This run uses the IHP SG13G2 PDK with a modified .lib file. The gates' delay, capacitance and power values were changed, so the results differ from those of the original IHP SG13G2. The other PDK files (.lef, .gds, wire RC) are unchanged.

`config.mk`:
```
export PLATFORM = ihp-sg13g2
export DESIGN_NAME = hot_event_dispatcher
export DESIGN_NICKNAME = d
export VERILOG_FILES = /design/src/rtl/hot_event_dispatcher_pkg.sv /design/src/rtl/priority_encoder_13bit.sv /design/src/rtl/hot_event_dispatcher.sv
export SDC_FILE = /design/constraint.sdc
export NUM_CORES = 1
export LEC_CHECK = 0
export ABC_AREA = 0
export BUFFER_PORTS_ARGS = -buffer_cell sg13g2_buf_2
export CAP_MARGIN = 30
export CORE_MARGIN = 30
export CORE_UTILIZATION = 51
export CTS_BUF_LIST = sg13g2_buf_8 sg13g2_buf_16
export CTS_CLUSTER_DIAMETER = 100
export DETAILED_ROUTE_END_ITERATION = 16
export LIB_FILES = /design/modified/sg13g2_stdcell_typ_1p20V_25C.lib
export PLACE_DENSITY = 0.82
export SETUP_SLACK_MARGIN = 0.2
export SLEW_MARGIN = 20
export SYNTH_ARGS = -nofsm -noshare
export SYNTH_HDL_FRONTEND = slang
export SYNTH_SLANG_ARGS = --single-unit
export TNS_END_PERCENT = 50
```
`constraint.sdc`:
```
create_clock -name clk_i -period 2.4 [get_ports clk_i]
set_clock_uncertainty 0.1 [all_clocks]
set_input_delay 0 -clock clk_i [delete_from_list [all_inputs] [get_ports clk_i]]
set_output_delay 0 -clock clk_i [all_outputs]
set_load 0.05 [all_outputs]
```
`src/rtl/hot_event_dispatcher_pkg.sv`:
```
// Shared widths and helpers for the hot event dispatcher and its encoder.
package hot_event_dispatcher_pkg;

    localparam int unsigned N_EVT = 13;
    localparam int unsigned IDX_W = 4;

    function automatic logic [N_EVT-1:0] idx_to_onehot(input logic [IDX_W-1:0] idx);
        logic [N_EVT-1:0] vec;
        vec = '0;
        for (int unsigned i = 0; i < N_EVT; i++) begin
            if (idx == IDX_W'(i)) vec[i] = 1'b1;
        end
        return vec;
    endfunction

endpackage

```
`src/rtl/priority_encoder_13bit.sv`:
```
// Fixed-priority encoder: reports the lowest set bit of a 13-bit vector.
module priority_encoder_13bit
    import hot_event_dispatcher_pkg::*;
(
    input  logic [N_EVT-1:0] vec_i,
    output logic [IDX_W-1:0] idx_o,
    output logic             valid_o
);

    always_comb begin
        idx_o   = '0;
        valid_o = |vec_i;
        // Scan downwards so the lowest set bit is the final assignment.
        for (int i = N_EVT - 1; i >= 0; i--) begin
            if (vec_i[i]) idx_o = IDX_W'(i);
        end
    end

endmodule

```
`src/rtl/hot_event_dispatcher.sv`:
```
// Captures event pulses into a pending register and dispatches the lowest
// eligible index through a registered valid/ready output stage.
module hot_event_dispatcher
    import hot_event_dispatcher_pkg::*;
(
    input  logic             clk_i,
    input  logic             rst_ni,
    input  logic [N_EVT-1:0] evt_i,
    input  logic [N_EVT-1:0] evt_mask_i,
    input  logic             flush_i,
    input  logic             ready_i,
    output logic [IDX_W-1:0] idx_o,
    output logic             valid_o,
    output logic [N_EVT-1:0] pending_o,
    output logic             overflow_o,
    input  logic             overflow_clr_i
);

    logic [N_EVT-1:0] pending_q, pending_d;
    logic [IDX_W-1:0] idx_q, idx_d;
    logic             valid_q, valid_d;
    logic             overflow_q, overflow_d;

    logic [N_EVT-1:0] sel_vec;
    logic [N_EVT-1:0] clr_mask;
    logic [IDX_W-1:0] enc_idx;
    logic             enc_valid;
    logic             load;

    assign sel_vec = pending_q & evt_mask_i;

    priority_encoder_13bit u_enc (
        .vec_i   (sel_vec),
        .idx_o   (enc_idx),
        .valid_o (enc_valid)
    );

    assign load     = enc_valid & (~valid_q | ready_i);
    assign clr_mask = load ? idx_to_onehot(enc_idx) : '0;

    always_comb begin
        pending_d  = pending_q;
        idx_d      = idx_q;
        valid_d    = valid_q;
        overflow_d = overflow_q;

        if (flush_i) begin
            pending_d = '0;
            valid_d   = 1'b0;
        end else begin
            // A fresh event on the bit being dispatched re-arms it; not an overflow.
            pending_d = (pending_q & ~clr_mask) | evt_i;
            if (|(evt_i & pending_q & ~clr_mask)) overflow_d = 1'b1;
            if (load) begin
                idx_d   = enc_idx;
                valid_d = 1'b1;
            end else if (valid_q && ready_i) begin
                valid_d = 1'b0;
            end
        end

        if (overflow_clr_i) overflow_d = 1'b0;
    end

    always_ff @(posedge clk_i or negedge rst_ni) begin
        if (!rst_ni) begin
            pending_q  <= '0;
            idx_q      <= '0;
            valid_q    <= 1'b0;
            overflow_q <= 1'b0;
        end else begin
            pending_q  <= pending_d;
            idx_q      <= idx_d;
            valid_q    <= valid_d;
            overflow_q <= overflow_d;
        end
    end

    assign pending_o  = pending_q;
    assign idx_o      = idx_q;
    assign valid_o    = valid_q;
    assign overflow_o = overflow_q;

endmodule
```
`ihp-sg13g2_excerpts/config.mk`:
```
# From ihp-sg13g2/config.mk (excerpt)
# The design's config.mk overrides what is set with ?=.
export DONT_USE_CELLS += \
sg13g2_lgcp_1 \
sg13g2_sighold \
sg13g2_slgcp_1 \
sg13g2_dfrbp_2
export CORE_MARGIN ?= 17.5
export PLACE_DENSITY ?= 0.65
export MIN_ROUTING_LAYER    ?= Metal2
export MAX_ROUTING_LAYER    ?= Metal5
```
`ihp-sg13g2_excerpts/tech.lef`:
```
# From ihp-sg13g2/lef/sg13g2_tech.lef (excerpt)
LAYER Metal2
  TYPE ROUTING ;
  DIRECTION VERTICAL ;
  PITCH 0.48 ;
  WIDTH 0.20 ;
END Metal2
LAYER Metal3
  TYPE ROUTING ;
  DIRECTION HORIZONTAL ;
  PITCH 0.42 ;
  WIDTH 0.20 ;
END Metal3
LAYER Metal4
  TYPE ROUTING ;
  DIRECTION VERTICAL ;
  PITCH 0.48 ;
  WIDTH 0.20 ;
END Metal4
LAYER Metal5
  TYPE ROUTING ;
  DIRECTION HORIZONTAL ;
  PITCH 0.42 ;
  WIDTH 0.20 ;
END Metal5
# From ihp-sg13g2/lef/sg13g2_stdcell.lef (excerpt)
SITE CoreSite
  CLASS CORE ;
  SIZE 0.48 BY 3.78 ;
END CoreSite
```
`ihp-sg13g2_excerpts/setRC.tcl`:
```
# From ihp-sg13g2/setRC.tcl (excerpt)
# Resistance in kohm and capacitance in pF, per um of wire. Final timing uses extracted values instead.
set_layer_rc -layer Metal2 -resistance 2.53519E-03 -capacitance 1.69121E-04
set_layer_rc -layer Metal3 -resistance 1.54329E-03 -capacitance 1.82832E-04
set_layer_rc -layer Metal4 -resistance 6.31424E-04 -capacitance 1.66454E-04
set_layer_rc -layer Metal5 -resistance 6.84051E-04 -capacitance 8.57431E-05
set_wire_rc -signal -resistance 2.07259E-03 -capacitance 1.73072E-04
set_wire_rc -clock -resistance 2.48603E-03 -capacitance 1.44812E-04
```
`ihp-sg13g2_excerpts/modified/cells.lib`:
```
/* modified .lib (not the original values) */
/* An excerpt, not the whole library; the values are the modified ones that the flow read. It holds,
   for a selection of cell families, the type with the most total area after synthesis (run 1). Some
   cells of the worst setup path after layout (run 1) are included. Delay tables are given for some
   arcs of that path, cut to the rows and columns near its slews and loads. Of an arc's conditions,
   only those that set its delay on the path are kept. The other tables are samples, cut to their
   first index points. Other cells, attributes and tables are omitted. */
/* /design/modified/sg13g2_stdcell_typ_1p20V_25C.lib (modified) */
library (sg13g2_stdcell_typ_1p20V_25C) {
  delay_model : table_lookup;
  capacitive_load_unit (1,pf);
  leakage_power_unit : "1pW";
  time_unit : "1ns";
  voltage_unit : "1V";
  nom_voltage : 1.2;
  power_lut_template (POWER_7x7ds1) {
    variable_1 : input_transition_time;
    variable_2 : total_output_net_capacitance;
  }
  lu_table_template (TIMING_DELAY_7x7ds1) {
    variable_1 : input_net_transition;
    variable_2 : total_output_net_capacitance;
  }
  power_lut_template (passive_POWER_7x1ds1) {
    variable_1 : input_transition_time;
  }
  cell (sg13g2_a21oi_1) {
    area : 9.072;
    cell_leakage_power : 122.49;
    pin (Y) {
      direction : "output";
      function : "!((A1*A2)+B1)";
      max_capacitance : 0.3;
      internal_power () {
        related_pin : "B1";
        rise_power (POWER_7x7ds1) {
          index_1 ("0.0186, 0.0966");
          index_2 ("0.001, 0.0234, 0.039");
          values ( \
            "0.00368198, 0.00441662, 0.00434885", \
            "0.00358439, 0.00400802, 0.00408687" \
          );
        }
      }
    }
    pin (A1) {
      direction : "input";
      capacitance : 0.00280295;
    }
    pin (A2) {
      direction : "input";
      capacitance : 0.00283603;
    }
    pin (B1) {
      direction : "input";
      capacitance : 0.00267681;
    }
  }
  cell (sg13g2_a221oi_1) {
    area : 14.5152;
    pin (Y) {
      direction : "output";
      function : "!((A1*A2)+(B1*B2)+C1)";
      max_capacitance : 0.3;
      timing () {
        related_pin : "C1";
        timing_sense : negative_unate;
        timing_type : combinational;
        when : "(A1 * !A2 * !B1 * !B2)";
        cell_fall (TIMING_DELAY_7x7ds1) {
          index_1 ("0.174, 0.3294");
          index_2 ("0.001, 0.0234, 0.039");
          values ( \
            "0.0810903, 0.201008, 0.256695", \
            "0.103667, 0.268232, 0.339175" \
          );
        }
      }
    }
    pin (A1) {
      direction : "input";
      capacitance : 0.00275889;
    }
    pin (A2) {
      direction : "input";
      capacitance : 0.0027923;
    }
    pin (B1) {
      direction : "input";
      capacitance : 0.00271981;
    }
    pin (B2) {
      direction : "input";
      capacitance : 0.00280915;
    }
    pin (C1) {
      direction : "input";
      capacitance : 0.00265599;
    }
  }
  cell (sg13g2_and2_1) {
    area : 9.072;
    cell_leakage_power : 92.1987;
    pin (X) {
      direction : "output";
      function : "(A*B)";
      max_capacitance : 0.3;
    }
    pin (A) {
      direction : "input";
      capacitance : 0.00259341;
    }
    pin (B) {
      direction : "input";
      capacitance : 0.00258684;
    }
  }
  cell (sg13g2_and3_1) {
    area : 12.7008;
    pin (X) {
      direction : "output";
      function : "(A*B*C)";
      max_capacitance : 0.3;
      timing () {
        related_pin : "C";
        timing_sense : positive_unate;
        timing_type : combinational;
        cell_rise (TIMING_DELAY_7x7ds1) {
          index_1 ("0.0186, 0.0966, 0.174");
          index_2 ("0.001, 0.0234");
          values ( \
            "0.123559, 0.213989", \
            "0.1584, 0.249613", \
            "0.183335, 0.276298" \
          );
        }
      }
    }
    pin (A) {
      direction : "input";
      capacitance : 0.00258643;
    }
    pin (B) {
      direction : "input";
      capacitance : 0.0025647;
    }
    pin (C) {
      direction : "input";
      capacitance : 0.00257293;
    }
  }
  cell (sg13g2_buf_2) {
    area : 9.072;
    pin (X) {
      direction : "output";
      function : "A";
      max_capacitance : 0.6;
      timing () {
        related_pin : "A";
        timing_sense : positive_unate;
        timing_type : combinational;
        cell_rise (TIMING_DELAY_7x7ds1) {
          index_1 ("0.0966, 0.174");
          index_2 ("0.001, 0.0468, 0.078");
          values ( \
            "0.122496, 0.215787, 0.273056", \
            "0.15423, 0.249462, 0.306819" \
          );
        }
      }
    }
    pin (A) {
      direction : "input";
      capacitance : 0.0021216;
    }
  }
  cell (sg13g2_buf_4) {
    area : 14.5152;
    cell_leakage_power : 229.401;
    pin (X) {
      direction : "output";
      function : "A";
      max_capacitance : 1.2;
    }
    pin (A) {
      direction : "input";
      capacitance : 0.00299874;
    }
  }
  cell (sg13g2_dfrbpq_1) {
    area : 48.9888;
    cell_leakage_power : 464.57;
    pin (Q) {
      direction : "output";
      function : "IQ";
      max_capacitance : 0.3;
    }
    pin (CLK) {
      direction : "input";
      capacitance : 0.00243732;
      internal_power () {
        rise_power (passive_POWER_7x1ds1) {
          index_1 ("0.0186, 0.0966");
          values ( \
            "0.0117096, 0.0113001" \
          );
        }
      }
    }
    pin (D) {
      direction : "input";
      capacitance : 0.00124927;
    }
    pin (RESET_B) {
      direction : "input";
      capacitance : 0.00447626;
    }
    ff (IQ,IQN) {
      clear : "RESET_B'";
      clocked_on : "CLK";
      next_state : "D";
    }
  }
  cell (sg13g2_dfrbpq_2) {
    area : 50.8032;
    pin (Q) {
      direction : "output";
      function : "IQ";
      max_capacitance : 0.6;
      timing () {
        related_pin : "CLK";
        timing_sense : non_unate;
        timing_type : rising_edge;
        cell_fall (TIMING_DELAY_7x7ds1) {
          index_1 ("0.0186, 0.0966");
          index_2 ("0.001, 0.0468");
          values ( \
            "0.291893, 0.401046", \
            "0.357653, 0.46668" \
          );
        }
      }
    }
    pin (CLK) {
      direction : "input";
      capacitance : 0.00244557;
    }
    pin (D) {
      direction : "input";
      capacitance : 0.00125249;
    }
    pin (RESET_B) {
      direction : "input";
      capacitance : 0.00451503;
    }
    ff (IQ,IQN) {
      clear : "RESET_B'";
      clocked_on : "CLK";
      next_state : "D";
    }
  }
  cell (sg13g2_inv_1) {
    area : 5.4432;
    cell_leakage_power : 65.5233;
    pin (Y) {
      direction : "output";
      function : "!(A)";
      max_capacitance : 0.3;
      timing () {
        related_pin : "A";
        timing_sense : negative_unate;
        timing_type : combinational;
        cell_rise (TIMING_DELAY_7x7ds1) {
          index_1 ("0.0186, 0.0966, 0.174");
          index_2 ("0.001, 0.0234");
          values ( \
            "0.0285849, 0.118007", \
            "0.0553684, 0.177057", \
            "0.0687484, 0.223832" \
          );
        }
      }
    }
    pin (A) {
      direction : "input";
      capacitance : 0.00252336;
    }
  }
  cell (sg13g2_nand2_1) {
    area : 7.2576;
    cell_leakage_power : 63.3716;
    pin (Y) {
      direction : "output";
      function : "!(A*B)";
      max_capacitance : 0.3;
      internal_power () {
        related_pin : "B";
        rise_power (POWER_7x7ds1) {
          index_1 ("0.0186, 0.0966, 0.174");
          index_2 ("0.001, 0.0234");
          values ( \
            "0.00316495, 0.00340433", \
            "0.00291743, 0.00318346", \
            "0.00310619, 0.0030834" \
          );
        }
      }
    }
    pin (A) {
      direction : "input";
      capacitance : 0.00282821;
    }
    pin (B) {
      direction : "input";
      capacitance : 0.00291856;
    }
  }
  cell (sg13g2_nand3b_1) {
    area : 12.7008;
    pin (Y) {
      direction : "output";
      function : "!(!A_N*B*C)";
      max_capacitance : 0.3;
      timing () {
        related_pin : "C";
        timing_sense : negative_unate;
        timing_type : combinational;
        cell_fall (TIMING_DELAY_7x7ds1) {
          index_1 ("0.0186, 0.0966, 0.174");
          index_2 ("0.001, 0.0234");
          values ( \
            "0.0843286, 0.274835", \
            "0.11931, 0.317731", \
            "0.142702, 0.354239" \
          );
        }
      }
    }
    pin (A_N) {
      direction : "input";
      capacitance : 0.00217811;
    }
    pin (B) {
      direction : "input";
      capacitance : 0.00291363;
    }
    pin (C) {
      direction : "input";
      capacitance : 0.00293004;
    }
  }
  cell (sg13g2_nor2_1) {
    area : 7.2576;
    cell_leakage_power : 50.5833;
    pin (Y) {
      direction : "output";
      function : "!(A+B)";
      max_capacitance : 0.3;
    }
    pin (A) {
      direction : "input";
      capacitance : 0.00301027;
    }
    pin (B) {
      direction : "input";
      capacitance : 0.00288987;
    }
  }
  cell (sg13g2_nor4_2) {
    area : 21.7728;
    pin (Y) {
      direction : "output";
      function : "!(A+B+C+D)";
      max_capacitance : 0.6;
      timing () {
        related_pin : "D";
        timing_sense : negative_unate;
        timing_type : combinational;
        cell_rise (TIMING_DELAY_7x7ds1) {
          index_1 ("0.0186, 0.0966, 0.174");
          index_2 ("0.001, 0.0468");
          values ( \
            "0.0697378, 0.380704", \
            "0.0969217, 0.409395", \
            "0.116939, 0.439976" \
          );
        }
      }
    }
    pin (A) {
      direction : "input";
      capacitance : 0.00570129;
    }
    pin (B) {
      direction : "input";
      capacitance : 0.00565999;
    }
    pin (C) {
      direction : "input";
      capacitance : 0.00561534;
    }
    pin (D) {
      direction : "input";
      capacitance : 0.00547863;
    }
  }
  cell (sg13g2_o21ai_1) {
    area : 9.072;
    cell_leakage_power : 83.5824;
    pin (Y) {
      direction : "output";
      function : "!((A1+A2)*B1)";
      max_capacitance : 0.3;
      timing () {
        related_pin : "A1";
        timing_sense : negative_unate;
        timing_type : combinational;
        cell_rise (TIMING_DELAY_7x7ds1) {
          index_1 ("0.0186, 0.0966");
          index_2 ("0.001, 0.0234");
          values ( \
            "0.118978, 0.398056", \
            "0.16972, 0.455737" \
          );
        }
      }
    }
    pin (A1) {
      direction : "input";
      capacitance : 0.00256238;
    }
    pin (A2) {
      direction : "input";
      capacitance : 0.00253886;
    }
    pin (B1) {
      direction : "input";
      capacitance : 0.00243932;
    }
  }
}
```
(results with the modified .lib)
Word level (Yosys, flattened, before mapping)

Index checks and enable logic that the tools add are counted.

Equal/unequal tests: 13
Multiplexer cells: 34
Bitwise gates (word level): 10
Reduce and logical (&&, ||, !) cells: 8

Operator list:

| cell                                                  | count |
|---|---|
| AND 13 bit                                            | 4 |
| 2-to-1 mux 4 bit                                      | 13 |
| 2-to-1 mux 13 bit                                     | 2 |
| OR reduction 13 bit                                   | 2 |
| equality test 4 bit, second input constant            | 5 |
| 2-to-1 mux 1 bit                                      | 19 |
| equality test 4 x 3 -> 1 bit, second input constant   | 4 |
| NOT 13 bit                                            | 1 |
| OR 13 bit                                             | 1 |
| equality test 4 x 2 -> 1 bit, second input constant   | 2 |
| equality test 4 x 1 -> 1 bit, second input constant   | 1 |
| zero test 4 bit                                       | 1 |
| AND reduction 2 bit                                   | 2 |
| nonzero test 3 bit                                    | 1 |
| inequality test 2 x 1 -> 1 bit, second input constant | 1 |
| NOT 1 bit                                             | 2 |
| nonzero test 2 bit                                    | 1 |
| AND 1 bit                                             | 1 |
| logical AND 1 bit                                     | 1 |
| OR 1 bit                                              | 1 |

Output and inout bits: 19
Bits in registers: 19
Bits of input ports: 31
Logic and storage cells: 69

Logic depth before layout (Yosys ltp)

Gate-level depths: netlist (run 1).

Word-level depth: 23
Depth in mapped cells: 8

Hierarchy

A second synthesis (run 1) with hierarchy kept.

Cells, all modules: 152
Area, all modules: 2159.1 µm²

Modules (own cells, without submodules):

| module                 | area an instance (µm²) | times used | cells each |
|---|---|---|---|
| hot_event_dispatcher   | 1908.7                 | 1          | 124 |
| priority_encoder_13bit | 250.4                  | 1          | 28 |

Worst setup path before layout (run 1)

Ideal clock, no wire load.

Path kind: reg2reg
From: register pending_q[3] (netlist: pending_o[3])
To: register overflow_q (netlist: overflow_o)
Data arrival time: 1.892 ns
Setup time: 0.250 ns
Data required time: 2.050 ns
Clock period less this slack: 2.242 ns
Cell stages (with the launch flop): 9
Path slack: 0.158 ns
Cells stage by stage: dfrbpq_1 > a22oi_1 > buf_4 > nand3_1 > nor4_2 > and3_1 > o21ai_1 > nor4_1 > a221oi_1

Longest elaborated chain between the ends: 13
Elaborated cells between the ends (all ways): 40

RTL lines:

| item                                                 | RTL line                       | source |
|---|---|---|
| start: declaration                                   | hot_event_dispatcher.sv:19     | `logic [N_EVT-1:0] pending_q, pending_d;` |
| start signal: assignment                             | hot_event_dispatcher.sv:72     | `pending_q <= pending_d;` |
| AND 13 bit                                           | hot_event_dispatcher.sv:30     | `assign sel_vec = pending_q & evt_mask_i;` |
| 2-to-1 mux 4 bit (4 in a row)                        | priority_encoder_13bit.sv:15   | `if (vec_i[i]) idx_o = IDX_W'(i);` |
| equality test 4 x 1 -> 1 bit (tied with other cells) | hot_event_dispatcher_pkg.sv:11 | `if (idx == IDX_W'(i)) vec[i] = 1'b1;` |
| 2-to-1 mux 1 bit                                     | hot_event_dispatcher_pkg.sv:11 |  |
| 2-to-1 mux 13 bit                                    | hot_event_dispatcher.sv:39     | `assign clr_mask = load ? idx_to_onehot(enc_idx) : '0;` |
| NOT 13 bit                                           | hot_event_dispatcher.sv:53     | `if (\|(evt_i & pending_q & ~clr_mask)) overflow_d = 1'b1;` |
| AND 13 bit (*)                                       | hot_event_dispatcher.sv:53     |  |
| OR reduction 13 bit (*)                              | hot_event_dispatcher.sv:53     |  |
| nonzero test 2 bit (no line) (*)                     | -                              |  |
| AND reduction 2 bit (no line) (*)                    | -                              |  |
| end signal: assignment                               | hot_event_dispatcher.sv:75     | `overflow_q <= overflow_d;` |
| end: declaration                                     | hot_event_dispatcher.sv:22     | `logic overflow_q, overflow_d;` |

Every way passes the cells marked *; elsewhere a longest branch is shown, timed or not.
A chain may end at the register's enable or synchronous reset.

Worst setup path after layout (run 1)

From: register pending_q[0] (netlist: pending_o[0])
To: register overflow_q (netlist: overflow_o)

Longest elaborated chain between the ends: 10
Elaborated cells between the ends (all ways): 37

RTL lines:

| item                                                 | RTL line |
|---|---|
| AND 13 bit                                           | hot_event_dispatcher.sv:30 |
| 2-to-1 mux 4 bit                                     | priority_encoder_13bit.sv:15 |
| equality test 4 x 1 -> 1 bit (tied with other cells) | hot_event_dispatcher_pkg.sv:11 |
| 2-to-1 mux 1 bit                                     | hot_event_dispatcher_pkg.sv:11 |
| 2-to-1 mux 13 bit                                    | hot_event_dispatcher.sv:39 |
| NOT 13 bit                                           | hot_event_dispatcher.sv:53 |
| AND 13 bit (*)                                       | hot_event_dispatcher.sv:53 |
| OR reduction 13 bit (*)                              | hot_event_dispatcher.sv:53 |
| nonzero test 2 bit (no line) (*)                     | - |
| AND reduction 2 bit (no line) (*)                    | - |

Marked as above.

The excerpt's cells in the synthesized netlist (run 1)

Instances and area:

| library cell     | count | total area (µm²) |
|---|---|---|
| dfrbpq_1         | 19    | 930.8 |
| nand2_1          | 34    | 246.8 |
| a21oi_1          | 23    | 208.7 |
| and2_1           | 13    | 117.9 |
| o21ai_1          | 10    | 90.7 |
| a221oi_1         | 6     | 87.1 |
| nor2_1           | 12    | 87.1 |
| inv_1            | 7     | 38.1 |
| buf_4            | 2     | 29.0 |
| and3_1           | 2     | 25.4 |
| nand3b_1         | 2     | 25.4 |
| nor4_2           | 1     | 21.8 |
| buf_2            | 1     | 9.1 |
| other types (10) | 40    | 406.0 |
| all cells        | 172   | 2323.9 |

Slew, load and delay along the final worst setup path (run 1)

Extracted parasitics: loads include the wires, and delays are computed at the effective capacitance, not at the whole load.

Path kind: reg2reg
Clock arrival at the launching flip-flop: 0.1845 ns

Arcs:

| library cell | pins   | transitions | input wire delay (ns) | slew at the input (ns) | load (pF) | arc delay (ns) | output arrival (ns) |
|---|---|---|---|---|---|---|---|
| dfrbpq_2     | CLK->Q | rise->fall  | 0.0000                | 0.0350                 | 0.0218    | 0.3551         | 0.5396 |
| a22oi_1      | A2->Y  | fall->rise  | 0.0001                | 0.0801                 | 0.0104    | 0.1792         | 0.7189 |
| buf_2        | A->X   | rise->rise  | 0.0001                | 0.1611                 | 0.0211    | 0.1904         | 0.9094 |
| and3_1       | C->X   | rise->rise  | 0.0002                | 0.0744                 | 0.0125    | 0.1951         | 1.1048 |
| nand3b_1     | C->Y   | rise->fall  | 0.0001                | 0.0802                 | 0.0183    | 0.2637         | 1.3686 |
| a221oi_1     | C1->Y  | fall->rise  | 0.0002                | 0.2435                 | 0.0071    | 0.2227         | 1.5915 |
| a221oi_1     | C1->Y  | rise->fall  | 0.0001                | 0.1946                 | 0.0086    | 0.1266         | 1.7182 |
| nor4_2       | D->Y   | fall->rise  | 0.0001                | 0.1276                 | 0.0050    | 0.1329         | 1.8513 |
| a221oi_1     | B1->Y  | rise->fall  | 0.0001                | 0.1301                 | 0.0023    | 0.1176         | 1.9690 |

Data arrival time: 1.9690 ns
Data required time: 2.2298 ns
Path slack: 0.2608 ns

(results with the modified .lib)
==> parameters.txt, run 1 <==
Parameter                              Value

Clocking
  Clock slew seen by the registers of the worst setup and hold paths ... 0.04 ns
  Number of sinks driven by the clock tree ... 19
  CTS tree ... done
  Number of buffers between clock root and the deepest sink ... 2
  Clock buffers created by TritonCTS ... 5
  Clock Latency Late Sink ... 0.19 ns
  Maximum level of the CTS H-tree ... 2
  CTS Root Cell ... buf_8

Die
  Total number of placement rows ... 17
  # IOs ... 50
  Std-Cell Core Area ... 0.00432 mm^2
  Die Span Y ... 128 um
  Initial Util ... 53.8%
  Width of the die ... 128 um
  Die outline area ... 0.0163 mm^2
  # Taps ... 0

Routing
  Via count ... 1,643
  Drt first-iter violations ... 176
  Via density ... 6.30
  Detailed-route wire length ... 7.22 mm
  DRC errors left ... 0
  Detailed-router iteration count before antenna repair ... 4
  Amount of wire on Metal3 after detailed routing ... 3.01 mm
  Metal4 wire length ... 544 um
  WL/cell ... 27.7 um
  Wire length on Metal2 ... 3.66 mm
  Post-route ant nets ... 0

Final layout
  Fraction of layout instances using a drive strength above 1 ... 28.7%
  Layout filler cell count ... 192
  Register Area ... 947 um^2
  Net count reported at finish ... 291
  Multi-input combinational cell area ... 0.00133 mm^2
  Layout overhead on the synthesized area ... 42.8%
  Count of antenna diodes in the layout ... 0

Power
  Combinational fraction of design power ... 26.2%
  Worst IR Drop VDD ... 0.00482 V
  Switching share of total power ... 24.1%
  Pint ... 0.780 mW
  Leak Pwr ... 73.9 nW
  Switching power of the nets ... 0.248 mW
  Clock share of power ... 24.0%
  Sequential fraction of design power ... 49.8%
  Post-layout total power ... 1.03 mW
  Power per Cell Area ... 310 mW/mm^2

Global route
  Initial antenna violation count ... 0
  Vias in the first global route ... 1,551
  Global router's overall resource usage ... 5.86%
  First-pass GRT wire length ... 10.3 mm
  Overflow left after global routing ... 0
  Maximum number of pins on one net before global-route repair ... 9

Min path
  Path category of the worst min-delay check ... input port to flop

Timing
  Worst slew margin relative to its limit ... 87.9%
  RSZ-0062 raised after global routing ... yes
  Post-Route Hold Slack ... 0.0962 ns
  Maximum clock frequency ... 467 MHz
  Tcrit/Tclk final ... 89.1%
  Final max-slew violation count ... 0
  Tmin final ... 2.14 ns
  Setup Viol. Count Final ... 0
  Pins over their fanout limit ... 0
  Transition time of the tightest slew-check pin ... 0.304 ns
  Setup tns final ... 0 ns
  Final hold violation count ... 0

Run
  Max-Cap Viols ... 0

Setup path
  Startpoint class of the critical path ... flop
  Required time worst endpoint ... 2.23 ns
  Crit Path Category ... flop to flop
  Critical Path End Type ... flop
  Highest fanout seen on the critical path ... 6
  Arrival time of data at the critical path endpoint ... 1.97 ns

Synth
  Share of synthesized cell area in and, or, nand and nor gates ... 33.9%
  Synth Net Count ... 203
  Post-synthesis xor/xnor area fraction ... 0%
  Average instance area after synthesis ... 13.5 um^2
  Syn Inst Count ... 172
  Synthesized-area fraction occupied by ao, oa, aoi and oai cells ... 21.8%
  Yosys warns ... 1
  Dominant combinational cell family by area after synthesis ... simple AND/OR/NAND/NOR gates
  Area of the mapped netlist ... 0.00232 mm^2
  Synthesis-stage register bit count ... 19
  Number of library cell types mapped by synthesis ... 23
  Register area share after synthesis ... 40.1%
  Multiplexer area fraction after synthesis ... 0%

Place
  Placer congestion estimate ... 0.560
  Count of input and output buffers ... 49
  HPWL after detailed placement ... 5.63 mm

Outcome
  Status ... finished, final reports clean
[per-stage QoR]
| step | utilization, % | std cells | instance area [um^2] | setup slack (ns) |
|---|---|---|---|---|
| 4_1_cts | 72.8 | 246 | 3140 | 0.211 |
| 3_5_place_dp | 64.4 | 224 | 2780 | 0.225 |
| 6_report | 76.8 | 261 | 3320 | 0.261 |
| 3_3_place_gp | 64.4 | 224 | 2780 | 0.295 |
| 2_1_floorplan | - | 172 | 2330 | 0.203 |
| 5_1_grt | 76.8 | 261 | 3320 | 0.126 |
[critical path, stage by stage (launching register included)]
cell and delay [ns]:
dfrbpq_2 0.36, a22oi_1 0.18, buf_2 0.19, and3_1 0.20, nand3b_1 0.26, a221oi_1 0.22
a221oi_1 0.13, nor4_2 0.13, a221oi_1 0.12
[path summary, 6_finish.rpt]
kind / startpoint / end / slack, ns / cells after the start
max in group asynchronous: rst_ni / pending_o[10]$_DFF_PN0_ / 1.65 / 2
hold reg to reg: idx_o[2]$_DFFE_PN0P_ / idx_o[2]$_DFFE_PN0P_ / 0.37 / 2
setup / recovery: pending_o[0]$_DFF_PN0_ / overflow_o$_DFFE_PN0P_ / 0.26 / 8
min in group asynchronous: rst_ni / pending_o[8]$_DFF_PN0_ / 0.13 / 1
setup reg to reg: pending_o[0]$_DFF_PN0_ / overflow_o$_DFFE_PN0P_ / 0.26 / 8
hold / removal: flush_i / idx_o[2]$_DFFE_PN0P_ / 0.1 / 3
[placed cells by master (no fill, tap or decap), drive strengths merged, types with 3 or more instances in the layout]
master,n
a221oi,6
nor2,12
nand4,5
a22oi,10
o21ai,10
nand2b,6
and4,3
a21oi,23
nand3,8
nand2,34
and2,13
dfrbpq,19
buf,78
inv,10
dlygate4sd3,14
[Yosys cell counts (all sizes together)]
master  number  area (um^2)
nand2       34          247
a21oi       23          209
dfrbpq      19          931
and2        13          118
nor2        12         87.1
a22oi       10          108
o21ai       10         90.7
nand3        8         72.6
inv          7         38.1
a221oi       6         87.1
buf          6         59.9
nand2b       6         54.4
nand4        5         54.4
and4         3         43.5
and3         2         25.4
nand3b       2         25.4
nor3         2         18.1
nor4         2         32.7
a21o         1         12.7
nor2b        1         9.07
[repair_timing]
item / in CTS / in global routing
setup buffers: 0 / 15
setup endpoints to repair: 0 / 4
hold buffers: 14 / 0
gates resized for setup: 0 / 19
endpoints found under the hold margin: 14 / 0
[metal layers]
metal | GRT usage, % | vias up | share of wire (%)
Metal1 | - | 803 | -
Metal2 | 15.8 | 742 | 51
Metal3 | 8.46 | 98 | 42
Metal4 | 0 | 0 | 7.5
Metal5 | 0 | - | 0
[power groups by stage]
| stage | Sequential, mW | Clock (mW) | Combinational (mW) |
|---|---|---|---|
| 2_1_floorplan | 0.565 | 0 | 0.105 |
| 3_3_place_gp | 0.512 | 0 | 0.229 |
| 3_5_place_dp | 0.514 | 0 | 0.234 |
| 4_1_cts | 0.509 | 0.250 | 0.249 |
| 5_1_grt | 0.515 | 0.262 | 0.287 |
| 6_report | 0.512 | 0.247 | 0.270 |
[state kept, by name, summed over array words and instances, names as in the netlist]
name / count
idx_o: 4
overflow_o: 1
pending_o: 13
valid_o: 1
[layout make-up]
cell class                 count  share of cell area (%)
inverter                       7                    1.15
clock buffer                   5                    3.55
multi-input combinational    140                    40.0
timing repair buffer          87                    26.2
clock inverter                 3                   0.492
sequential                    19                    28.5
[logic make-up (layout without fill, tap and decap cells)]
group,Yosys count,in the layout
simple gates,90,90
compound gates,50,50
flops,19,19
buf+inv,13,102
Power figures use the tool's default switching activity.
==> inputs of run 2 (changes only) <==
--- a/config.mk
+++ b/config.mk
@@ -9,12 +9,12 @@
 export BUFFER_PORTS_ARGS = -buffer_cell sg13g2_buf_2
 export CAP_MARGIN = 30
 export CORE_MARGIN = 30
-export CORE_UTILIZATION = 51
+export CORE_UTILIZATION = 55
 export CTS_BUF_LIST = sg13g2_buf_8 sg13g2_buf_16
 export CTS_CLUSTER_DIAMETER = 100
 export DETAILED_ROUTE_END_ITERATION = 16
 export LIB_FILES = /design/modified/sg13g2_stdcell_typ_1p20V_25C.lib
-export PLACE_DENSITY = 0.82
+export PLACE_DENSITY = 0.87
 export SETUP_SLACK_MARGIN = 0.2
 export SLEW_MARGIN = 20
 export SYNTH_ARGS = -nofsm -noshare
==> constraint.sdc (replaced) <==
create_clock -name clk_i -period 2.7 [get_ports clk_i]
set_clock_uncertainty 0.1 [all_clocks]
set_input_delay 0 -clock clk_i [delete_from_list [all_inputs] [get_ports clk_i]]
set_output_delay 0 -clock clk_i [all_outputs]
set_load 0.05 [all_outputs]
(results with the modified .lib)
==> run 2 against run 1 <==
Sequential power is 12% lower. Sequential cell count unchanged. Die area down 3.9%. Non-clock buffer count is 19 lower. Critical path depth is 1 lower. First-iteration DRC count is 22% lower. Sequential share of layout area up 1.6 points. Worst setup slack worse by 0.0043 ns. Final cell count down 8.0%. Combinational power fell by 19%. Clock power fell by 13%. Largest cell class unchanged. Largest power group unchanged. Highest routed layer unchanged.
==> parameters.txt, run 2 (synthesized netlist as in run 1, its figures left out) <==
Parameter                              Value

Setup path
  Required time worst endpoint ... 2.53 ns (was 2.23 ns)
  Arrival time of data at the critical path endpoint ... 2.28 ns (was 1.97 ns)
  Highest fanout seen on the critical path ... 7 (was 6)
  Crit Path Category ... flop to flop (unchanged)
  Startpoint class of the critical path ... flop (unchanged)
  Slowest stage cell, crit path ... dfrbpq_1 (was dfrbpq_2)
  Critical path buffer and inverter count ... 0 (was 1)
  Kind of cell adding the most delay to the critical path ... simple AND/OR/NAND/NOR gates (was compound AO/OA/AOI/OAI gates)
  Capturing instance or port of the critical path ... overflow_o$_DFFE_PN0P_ (unchanged)
  Maximum single-stage delay on the critical path ... 0.37 ns (was 0.36 ns)
  Endpoint of the most critical register-to-register path ... overflow_o$_DFFE_PN0P_ (unchanged)
  Reg-to-reg slack, setup ... 0.26 ns (about the same)
  Critical Path End Type ... flop (unchanged)
  Total number of cells along the worst setup path ... 7 (was 8)
  Worst reg2reg path depth ... 7 (was 8)
  Critical path, cell by cell ... a22oi_1 > nand3_1 > nor3_1 > nand2b_1 > nand4_1 > nor4_1 > a221oi_1 (was a22oi_1 > buf_2 > and3_1 > nand3b_1 > a221oi_1 > a221oi_1 > nor4_2 > a221oi_1)
  Worst setup path startpoint ... pending_o[1]$_DFF_PN0_ (was pending_o[0]$_DFF_PN0_)
  Reg2reg start ... pending_o[1]$_DFF_PN0_ (was pending_o[0]$_DFF_PN0_)

Clocking
  Clock Latency Late Sink ... 0.18 ns (was 0.19 ns)
  CTS Root Cell ... buf_8 (unchanged)
  Maximum level of the CTS H-tree ... 2 (unchanged)
  Clock buffers created by TritonCTS ... 5 (unchanged)
  Clock slew seen by the registers of the worst setup and hold paths ... 0.03 ns (was 0.04 ns)
  Number of buffers between clock root and the deepest sink ... 2 (unchanged)
  CTS tree ... done (unchanged)
  Postcts setup bufs ... 0 (unchanged)
  Number of sinks driven by the clock tree ... 19 (unchanged)

Global route
  Vias in the first global route ... 1,502 (was 1,551)
  Metal2 GRT Util ... 15.6% (was 15.8%)
  Busiest layer in global routing ... Metal2 (unchanged)
  Initial antenna violation count ... 0 (unchanged)
  Metal4 usage ... 0% (unchanged)
  First-pass GRT wire length ... 9.97 mm (was 10.3 mm)
  Overflow left after global routing ... 0 (unchanged)
  Maximum number of pins on one net before global-route repair ... 9 (unchanged)
  GR Metal3 Demand/Resource ... 8.71% (was 8.46%)
  Global router's overall resource usage ... 5.88% (was 5.86%)

Min path
  Path category of the worst min-delay check ... input port to flop (unchanged)

Final layout
  Net count reported at finish ... 272 (was 291)
  Count of antenna diodes in the layout ... 0 (unchanged)
  Post-route design area ... 0.00309 mm^2 (was 0.00332 mm^2)
  Most common library cell in the layout ignoring fill and taps ... buf_2 (unchanged)
  Register Area ... 931 um^2 (was 947 um^2)
  Multi-input combinational cell area ... 0.00130 mm^2 (was 0.00133 mm^2)
  Layout filler cell count ... 190 (was 192)
  Layout overhead on the synthesized area ... 32.9% (was 42.8%)
  Max reg flops ... 13 (unchanged)
  Fraction of layout instances using a drive strength above 1 ... 22.9% (was 28.7%)
  Most used cells in the layout excluding fill and tap cells ... buf_2 (49), nand2_1 (34), a21oi_1 (23) (was buf_2 (53), nand2_1 (32), a21oi_1 (23))
  Post-route non-filler standard cell count ... 240 (was 261)

Timing
  Pins over their fanout limit ... 0 (unchanged)
  Tcrit/Tclk final ... 90.5% (was 89.1%)
  Maximum clock frequency ... 409 MHz (was 467 MHz)
  Setup tns final ... 0 ns (unchanged)
  Final hold violation count ... 0 (unchanged)
  Worst slew margin relative to its limit ... 85.4% (was 87.9%)
  Setup Viol. Count Final ... 0 (unchanged)
  Final max-slew violation count ... 0 (unchanged)
  Tmin final ... 2.44 ns (was 2.14 ns)
  Slack of the critical path ... 0.257 ns (was 0.261 ns)
  RSZ-0062 raised after global routing ... no (was yes)
  Transition time of the tightest slew-check pin ... 0.366 ns (was 0.304 ns)

Outcome
  Status ... finished, final reports clean (unchanged)

Power
  Worst IR Drop VDD ... 0.00180 V (was 0.00482 V)
  Power per Cell Area ... 287 mW/mm^2 (was 310 mW/mm^2)
  Leak Pwr ... 74.6 nW (was 73.9 nW)

Routing
  Wire length on Metal2 ... 3.45 mm (was 3.66 mm)
  Post-route ant nets ... 0 (unchanged)
  Amount of wire on Metal3 after detailed routing ... 2.78 mm (was 3.01 mm)
  WL/cell ... 27.9 um (was 27.7 um)
  Detailed-route wire length ... 6.69 mm (was 7.22 mm)
  Detailed-router iteration count before antenna repair ... 4 (unchanged)
  DRC errors left ... 0 (unchanged)
  Via density ... 6.56 (was 6.30)
  Drt first-iter violations ... 138 (was 176)
  Metal4 wire length ... 459 um (was 544 um)
  Via count ... 1,575 (was 1,643)

Run
  Max-Cap Viols ... 0 (unchanged)

Die
  Width of the die ... 125 um (was 128 um)
  Std-Cell Core Area ... 0.00413 mm^2 (was 0.00432 mm^2)
  Total number of placement rows ... 17 (unchanged)
  # Taps ... 0 (unchanged)
  Initial Util ... 56.2% (was 53.8%)
  Die Span Y ... 125 um (was 128 um)
  Die outline area ... 0.0156 mm^2 (was 0.0163 mm^2)
  # IOs ... 50 (unchanged)

Place
  Worst slack after detailed placement ... 0.394 ns (was 0.225 ns)
  Total instance count after detailed placement ... 221 (was 224)
  Count of input and output buffers ... 49 (unchanged)
  Area post-placement ... 0.00275 mm^2 (was 0.00278 mm^2)
  HPWL after detailed placement ... 5.43 mm (was 5.63 mm)
  Placer congestion estimate ... 0.535 (was 0.560)
## run 2: changes by cell type in the layout (fill, tap and decap cells not counted), sizes merged
cell	delta
dlygate4sd3	-1
inv	-2
buf	-18
## run 2: layout make-up
class                      instances  share of cell area (%)
inverter                           7                    1.23
timing repair buffer              68                    22.7
sequential                        19                    30.1
clock inverter                     1                   0.176
multi-input combinational        140                    42.0
clock buffer                       5                    3.82
## run 2: what timing repair did
action | CTS | global route
gates resized for setup | 0 | 0
hold buffers | 13 | 0
hold endpoints to repair | 13 | 0
## run 2: power breakdown
group | total, mW | switching, mW | internal (mW)
combinational | 0.219 | 0.128 | 0.0912
sequential | 0.453 | 0.0153 | 0.437
clock | 0.214 | 0.0683 | 0.145
## run 2: tightest hold or removal path, delay by kind of cell
| family | cells | cell delay [ns] |
|---|---|---|
| buffers and inverters | 2 | 0.14 |
| AOI/OAI and AO/OA | 1 | 0.07 |
## run 2: worst min path at each step
stage / from / to / slack [ns] / cells past startpoint
4_1_cts: evt_i[9] / pending_o[9]$_DFF_PN0_ / 0.002 / 3
3_5_place_dp: overflow_clr_i / overflow_o$_DFFE_PN0P_ / 0.08 / 2
2_1_floorplan: overflow_clr_i / overflow_o$_DFFE_PN0P_ / -0.01 / 1
6_report: evt_i[9] / pending_o[9]$_DFF_PN0_ / 0.002 / 3
3_3_place_gp: overflow_clr_i / overflow_o$_DFFE_PN0P_ / 0.08 / 2
5_1_grt: evt_i[9] / pending_o[9]$_DFF_PN0_ / 0.02 / 3
## run 2: stage by stage
step / hold WS (ns) / power, mW / util, %
2_1_floorplan: -0.0109 / 0.594 / -
3_3_place_gp: 0.0816 / 0.655 / 66.6
3_5_place_dp: 0.0797 / 0.661 / 66.6
4_1_cts: 0.00176 / 0.887 / 74.7
5_1_grt: 0.0230 / 0.916 / 74.7
6_report: 0.00200 / 0.885 / 74.7
## run 2: routing by layer
layer	up-vias	part of all wire, %
Metal1	770	-
Metal3	107	42
Metal5	-	0
Metal2	698	52
Metal4	0	6.9
==> inputs of run 3 (changes only) <==
--- a/config.mk
+++ b/config.mk
@@ -6,18 +6,21 @@
 export NUM_CORES = 1
 export LEC_CHECK = 0
 export ABC_AREA = 0
+export ABC_CLOCK_PERIOD_IN_PS = 2700
 export BUFFER_PORTS_ARGS = -buffer_cell sg13g2_buf_2
 export CAP_MARGIN = 30
 export CORE_MARGIN = 30
-export CORE_UTILIZATION = 55
+export CORE_UTILIZATION = 54
 export CTS_BUF_LIST = sg13g2_buf_8 sg13g2_buf_16
 export CTS_CLUSTER_DIAMETER = 100
 export DETAILED_ROUTE_END_ITERATION = 16
 export LIB_FILES = /design/modified/sg13g2_stdcell_typ_1p20V_25C.lib
 export PLACE_DENSITY = 0.87
+export RECOVER_POWER = 50
 export SETUP_SLACK_MARGIN = 0.2
 export SLEW_MARGIN = 20
 export SYNTH_ARGS = -nofsm -noshare
 export SYNTH_HDL_FRONTEND = slang
+export SYNTH_HIERARCHICAL = 1
 export SYNTH_SLANG_ARGS = --single-unit
 export TNS_END_PERCENT = 50
(results with the modified .lib)
==> run 3 against run 2 <==
The flow now finishes with violations (negative setup slack). Synthesized area is 7.1% lower. Sequential cell count stayed put. Largest cell class unchanged. Critical path type unchanged. Register-to-register slack worse by 0.50 ns.
==> parameters.txt, run 3 <==
Parameter                              Value

Die
  Initial Util ... 56.8% (was 56.2%)
  # Taps ... 0 (unchanged)
  Width of the die ... 123 um (was 125 um)
  Die Span Y ... 123 um (was 125 um)
  # IOs ... 50 (unchanged)
  Die outline area ... 0.0152 mm^2 (was 0.0156 mm^2)
  Std-Cell Core Area ... 0.00380 mm^2 (was 0.00413 mm^2)
  Total number of placement rows ... 16 (was 17)

Routing
  Via density ... 6.38 (was 6.56)
  DRC errors left ... 0 (unchanged)
  WL/cell ... 29.9 um (was 27.9 um)
  Drt first-iter violations ... 273 (was 138)
  Post-route ant nets ... 0 (unchanged)
  Detailed-router iteration count before antenna repair ... 4 (unchanged)
  Via count ... 1,683 (was 1,575)
  Detailed-route wire length ... 7.90 mm (was 6.69 mm)

Global route
  Busiest layer in global routing ... Metal2 (unchanged)
  Maximum number of pins on one net before global-route repair ... 9 (unchanged)
  Metal2 GRT Util ... 17.6% (was 15.6%)
  Overflow left after global routing ... 0 (unchanged)
  GR Metal3 Demand/Resource ... 9.21% (was 8.71%)
  Metal4 usage ... 0.741% (was 0%)
  Initial antenna violation count ... 0 (unchanged)
  Global router's overall resource usage ... 6.63% (was 5.88%)
  First-pass GRT wire length ... 11.1 mm (was 9.97 mm)
  Vias in the first global route ... 1,568 (was 1,502)

Setup path
  Required time worst endpoint ... 2.50 ns (was 2.53 ns)
  Worst reg2reg path depth ... 11 (was 7)
  Highest fanout seen on the critical path ... 2 (was 7)
  Endpoint of the most critical register-to-register path ... overflow_o$_DFFE_PN0P_ (unchanged)
  Reg2reg start ... pending_o[11]$_DFF_PN0_ (was pending_o[1]$_DFF_PN0_)
  Arrival time of data at the critical path endpoint ... 2.74 ns (was 2.28 ns)
  Startpoint class of the critical path ... flop (unchanged)
  Critical Path End Type ... flop (unchanged)
  Crit Path Category ... flop to flop (unchanged)
  Reg-to-reg slack, setup ... -0.24 ns (was 0.26 ns)

Synth
  Synth top area share ... 43.1% (was 40.1%)
  Primary flip-flop cell chosen by synthesis mapping ... dfrbpq_1 (unchanged)
  Register area share after synthesis ... 43.1% (was 40.1%)
  Synth area leader ... dfrbpq_1 (unchanged)
  Number of library cell types mapped by synthesis ... 25 (was 23)
  Area of the mapped netlist ... 0.00216 mm^2 (was 0.00232 mm^2)
  Syn Inst Count ... 152 (was 172)
  Cell with the most instances after synthesis ... and2_1 (was nand2_1)
  Synthesis-stage register bit count ... 19 (unchanged)
  Average instance area after synthesis ... 14.2 um^2 (was 13.5 um^2)
  Synth Net Count ... 183 (was 203)
  Cell types with the highest counts after synthesis ... and2_1 (21), dfrbpq_1 (19), a21oi_1 (17), nor2_1 (17), o21ai_1 (13) (was nand2_1 (34), a21oi_1 (23), dfrbpq_1 (19))
  Yosys warns ... 4 (was 1)
  Leading post-synthesis cells by cell area ... dfrbpq_1 (43%), and2_1 (8.8%), a21oi_1 (7.1%), nor2_1 (5.7%), o21ai_1 (5.5%) (was dfrbpq_1 (40%), nand2_1 (11%), a21oi_1 (9.0%), and2_1 (5.1%), a22oi_1 (4.7%))

Power
  Switching power of the nets ... 0.233 mW (was 0.212 mW)
  Leak Pwr ... 51.3 nW (was 74.6 nW)
  Sequential fraction of design power ... 48.2% (was 51.1%)
  Clock share of power ... 23.1% (was 24.1%)
  Pint ... 0.712 mW (was 0.674 mW)
  Combinational fraction of design power ... 28.7% (was 24.8%)
  Worst IR Drop VDD ... 0.00198 V (was 0.00180 V)
  Power per Cell Area ... 285 mW/mm^2 (was 287 mW/mm^2)
  Switching share of total power ... 24.6% (was 23.9%)

Min path
  Endpoint, Worst Hold ... pending_o[7]$_DFF_PN0_ (was pending_o[9]$_DFF_PN0_)
  Depth of the worst hold-timing path ... 3 (unchanged)
  Path category of the worst min-delay check ... input port to flop (unchanged)
  Hold wc startpoint ... evt_i[7] (was evt_i[9])

Timing
  Final max-slew violation count ... 0 (unchanged)
  Maximum clock frequency ... 340 MHz (was 409 MHz)
  RSZ-0062 raised after global routing ... yes (was no)
  Worst slew margin relative to its limit ... 87.8% (was 85.4%)
  Tcrit/Tclk final ... 109% (was 90.5%)
  Pins over their fanout limit ... 0 (unchanged)
  Slack of the critical path ... -0.241 ns (was 0.257 ns)
  Final hold violation count ... 0 (unchanged)
  Tmin final ... 2.94 ns (was 2.44 ns)
  Post-Route Hold Slack ... 0.0132 ns (was 0.00200 ns)
  Setup tns final ... -0.719 ns (was 0 ns)
  Transition time of the tightest slew-check pin ... 0.305 ns (was 0.366 ns)
  Setup Viol. Count Final ... 5 (was 0)

Final layout
  Most common library cell in the layout ignoring fill and taps ... buf_1 (was buf_2)
  Layout overhead on the synthesized area ... 53.4% (was 32.9%)
  Net count reported at finish ... 294 (was 272)
  Count of antenna diodes in the layout ... 0 (unchanged)
  Fin util ... 87.1% (was 74.7%)
  Max reg flops ... 13 (unchanged)
  Most used cells in the layout excluding fill and tap cells ... buf_1 (53), buf_2 (40), and2_1 (17) (was buf_2 (49), nand2_1 (34), a21oi_1 (23))
  Fraction of layout instances using a drive strength above 1 ... 28.4% (was 22.9%)
  Post-route design area ... 0.00331 mm^2 (was 0.00309 mm^2)

Place
  Placer congestion estimate ... 0.551 (was 0.535)
  Area post-placement ... 0.00263 mm^2 (was 0.00275 mm^2)
  Worst slack after detailed placement ... 0.0709 ns (was 0.394 ns)
  Count of input and output buffers ... 49 (unchanged)
  HPWL after detailed placement ... 5.22 mm (was 5.43 mm)

Clocking
  CTS tree ... done (unchanged)
  CTS Root Cell ... buf_8 (unchanged)
  Maximum level of the CTS H-tree ... 2 (unchanged)
  Number of buffers between clock root and the deepest sink ... 2 (unchanged)
  Clock Latency Late Sink ... 0.18 ns (about the same)
  Clock buffers created by TritonCTS ... 5 (unchanged)
  Clock slew seen by the registers of the worst setup and hold paths ... 0.04 ns (was 0.03 ns)
  Number of sinks driven by the clock tree ... 19 (unchanged)

Outcome
  Status ... complete, but fails checks (was finished, final reports clean)
  Violations in the final reports ... negative setup slack

Run
  Max-Cap Viols ... 0 (unchanged)
==> run 3: cell types whose count changed in the layout (fill, tap and decap cells not counted), moves of 5 or more <==
cell	before	now
buf_1	6	53
nand2_1	34	9
buf_2	49	40
a21oi_1	23	15
a22oi_1	10	2
dfrbpq_1	19	11
dfrbpq_2	0	8
nand2b_1	6	0
nor2b_2	0	5
==> run 3: kinds of logic after synthesis <==
logic type / after synthesis / share of synthesized area, %
compound gates: 34 / 15.0
buf+inv: 13 / 4.71
flops: 19 / 43.1
mux: 3 / 2.52
simple gates: 83 / 34.7
==> run 3: per-stage QoR <==
stage          power, mW  instances
2_1_floorplan      0.607        152
3_3_place_gp       0.668        206
3_5_place_dp       0.675        206
4_1_cts            0.932        259
5_1_grt            0.974        264
6_report           0.945        264
==> run 3: worst max-delay path by stage <==
stage,from,to,slack (ns),cells after the start
2_1_floorplan,pending_o[11]$_DFF_PN0_,overflow_o$_DFFE_PN0P_,0.10,11
3_3_place_gp,pending_o[11]$_DFF_PN0_,overflow_o$_DFFE_PN0P_,0.19,11
3_5_place_dp,pending_o[6]$_DFF_PN0_,overflow_o$_DFFE_PN0P_,0.07,12
4_1_cts,pending_o[7]$_DFF_PN0_,overflow_o$_DFFE_PN0P_,0.20,11
5_1_grt,pending_o[11]$_DFF_PN0_,overflow_o$_DFFE_PN0P_,-0.26,11
6_report,pending_o[11]$_DFF_PN0_,overflow_o$_DFFE_PN0P_,-0.24,11
==> run 3: area by class of cell <==
type | instances | area, um^2
Multi-Input combinational cell | 120 | 1190
Timing Repair Buffer | 107 | 983
Sequential cell | 19 | 945
Fill cell | 114 | 492
Clock buffer | 5 | 118
Inverter | 10 | 56.2
Clock inverter | 3 | 16.3
==> run 3: critical path, cell delays in order (launching register included) <==
cell and delay (ns):
dfrbpq_2 0.32, and2_1 0.13, nor2b_2 0.15, o21ai_1 0.21, and2_1 0.16, a221oi_1 0.24, nor2b_2 0.21, nand4_1 0.24
o21ai_1 0.30, o21ai_1 0.21, nor4_2 0.21, a221oi_1 0.17
==> run 3: repair_timing <==
item                       CTS  global route
setup buffers               32             5
hold endpoints to repair    13             0
resized for setup           12             7
hold buffers                13             0
pin swaps                   17             4
setup endpoints to repair    1             5
==> run 3: layer usage <==
| layer | part of all wire [%] | wire length, um | vias up |
|---|---|---|---|
| Metal1 | - | - | 762 |
| Metal5 | 0 | 0 | - |
| Metal3 | 39 | 3070 | 158 |
| Metal4 | 15 | 1160 | 2 |
| Metal2 | 47 | 3670 | 761 |
==> run 3: power by group through the flow <==
stage                     Clock, mW  Sequential (mW)  Combinational, mW
final                         0.218            0.456              0.271
after global placement            0            0.458              0.211
after CTS                     0.221            0.455              0.255
after detailed placement          0            0.460              0.215
after global routing          0.230            0.458              0.286
after floorplan                   0            0.507             0.0995
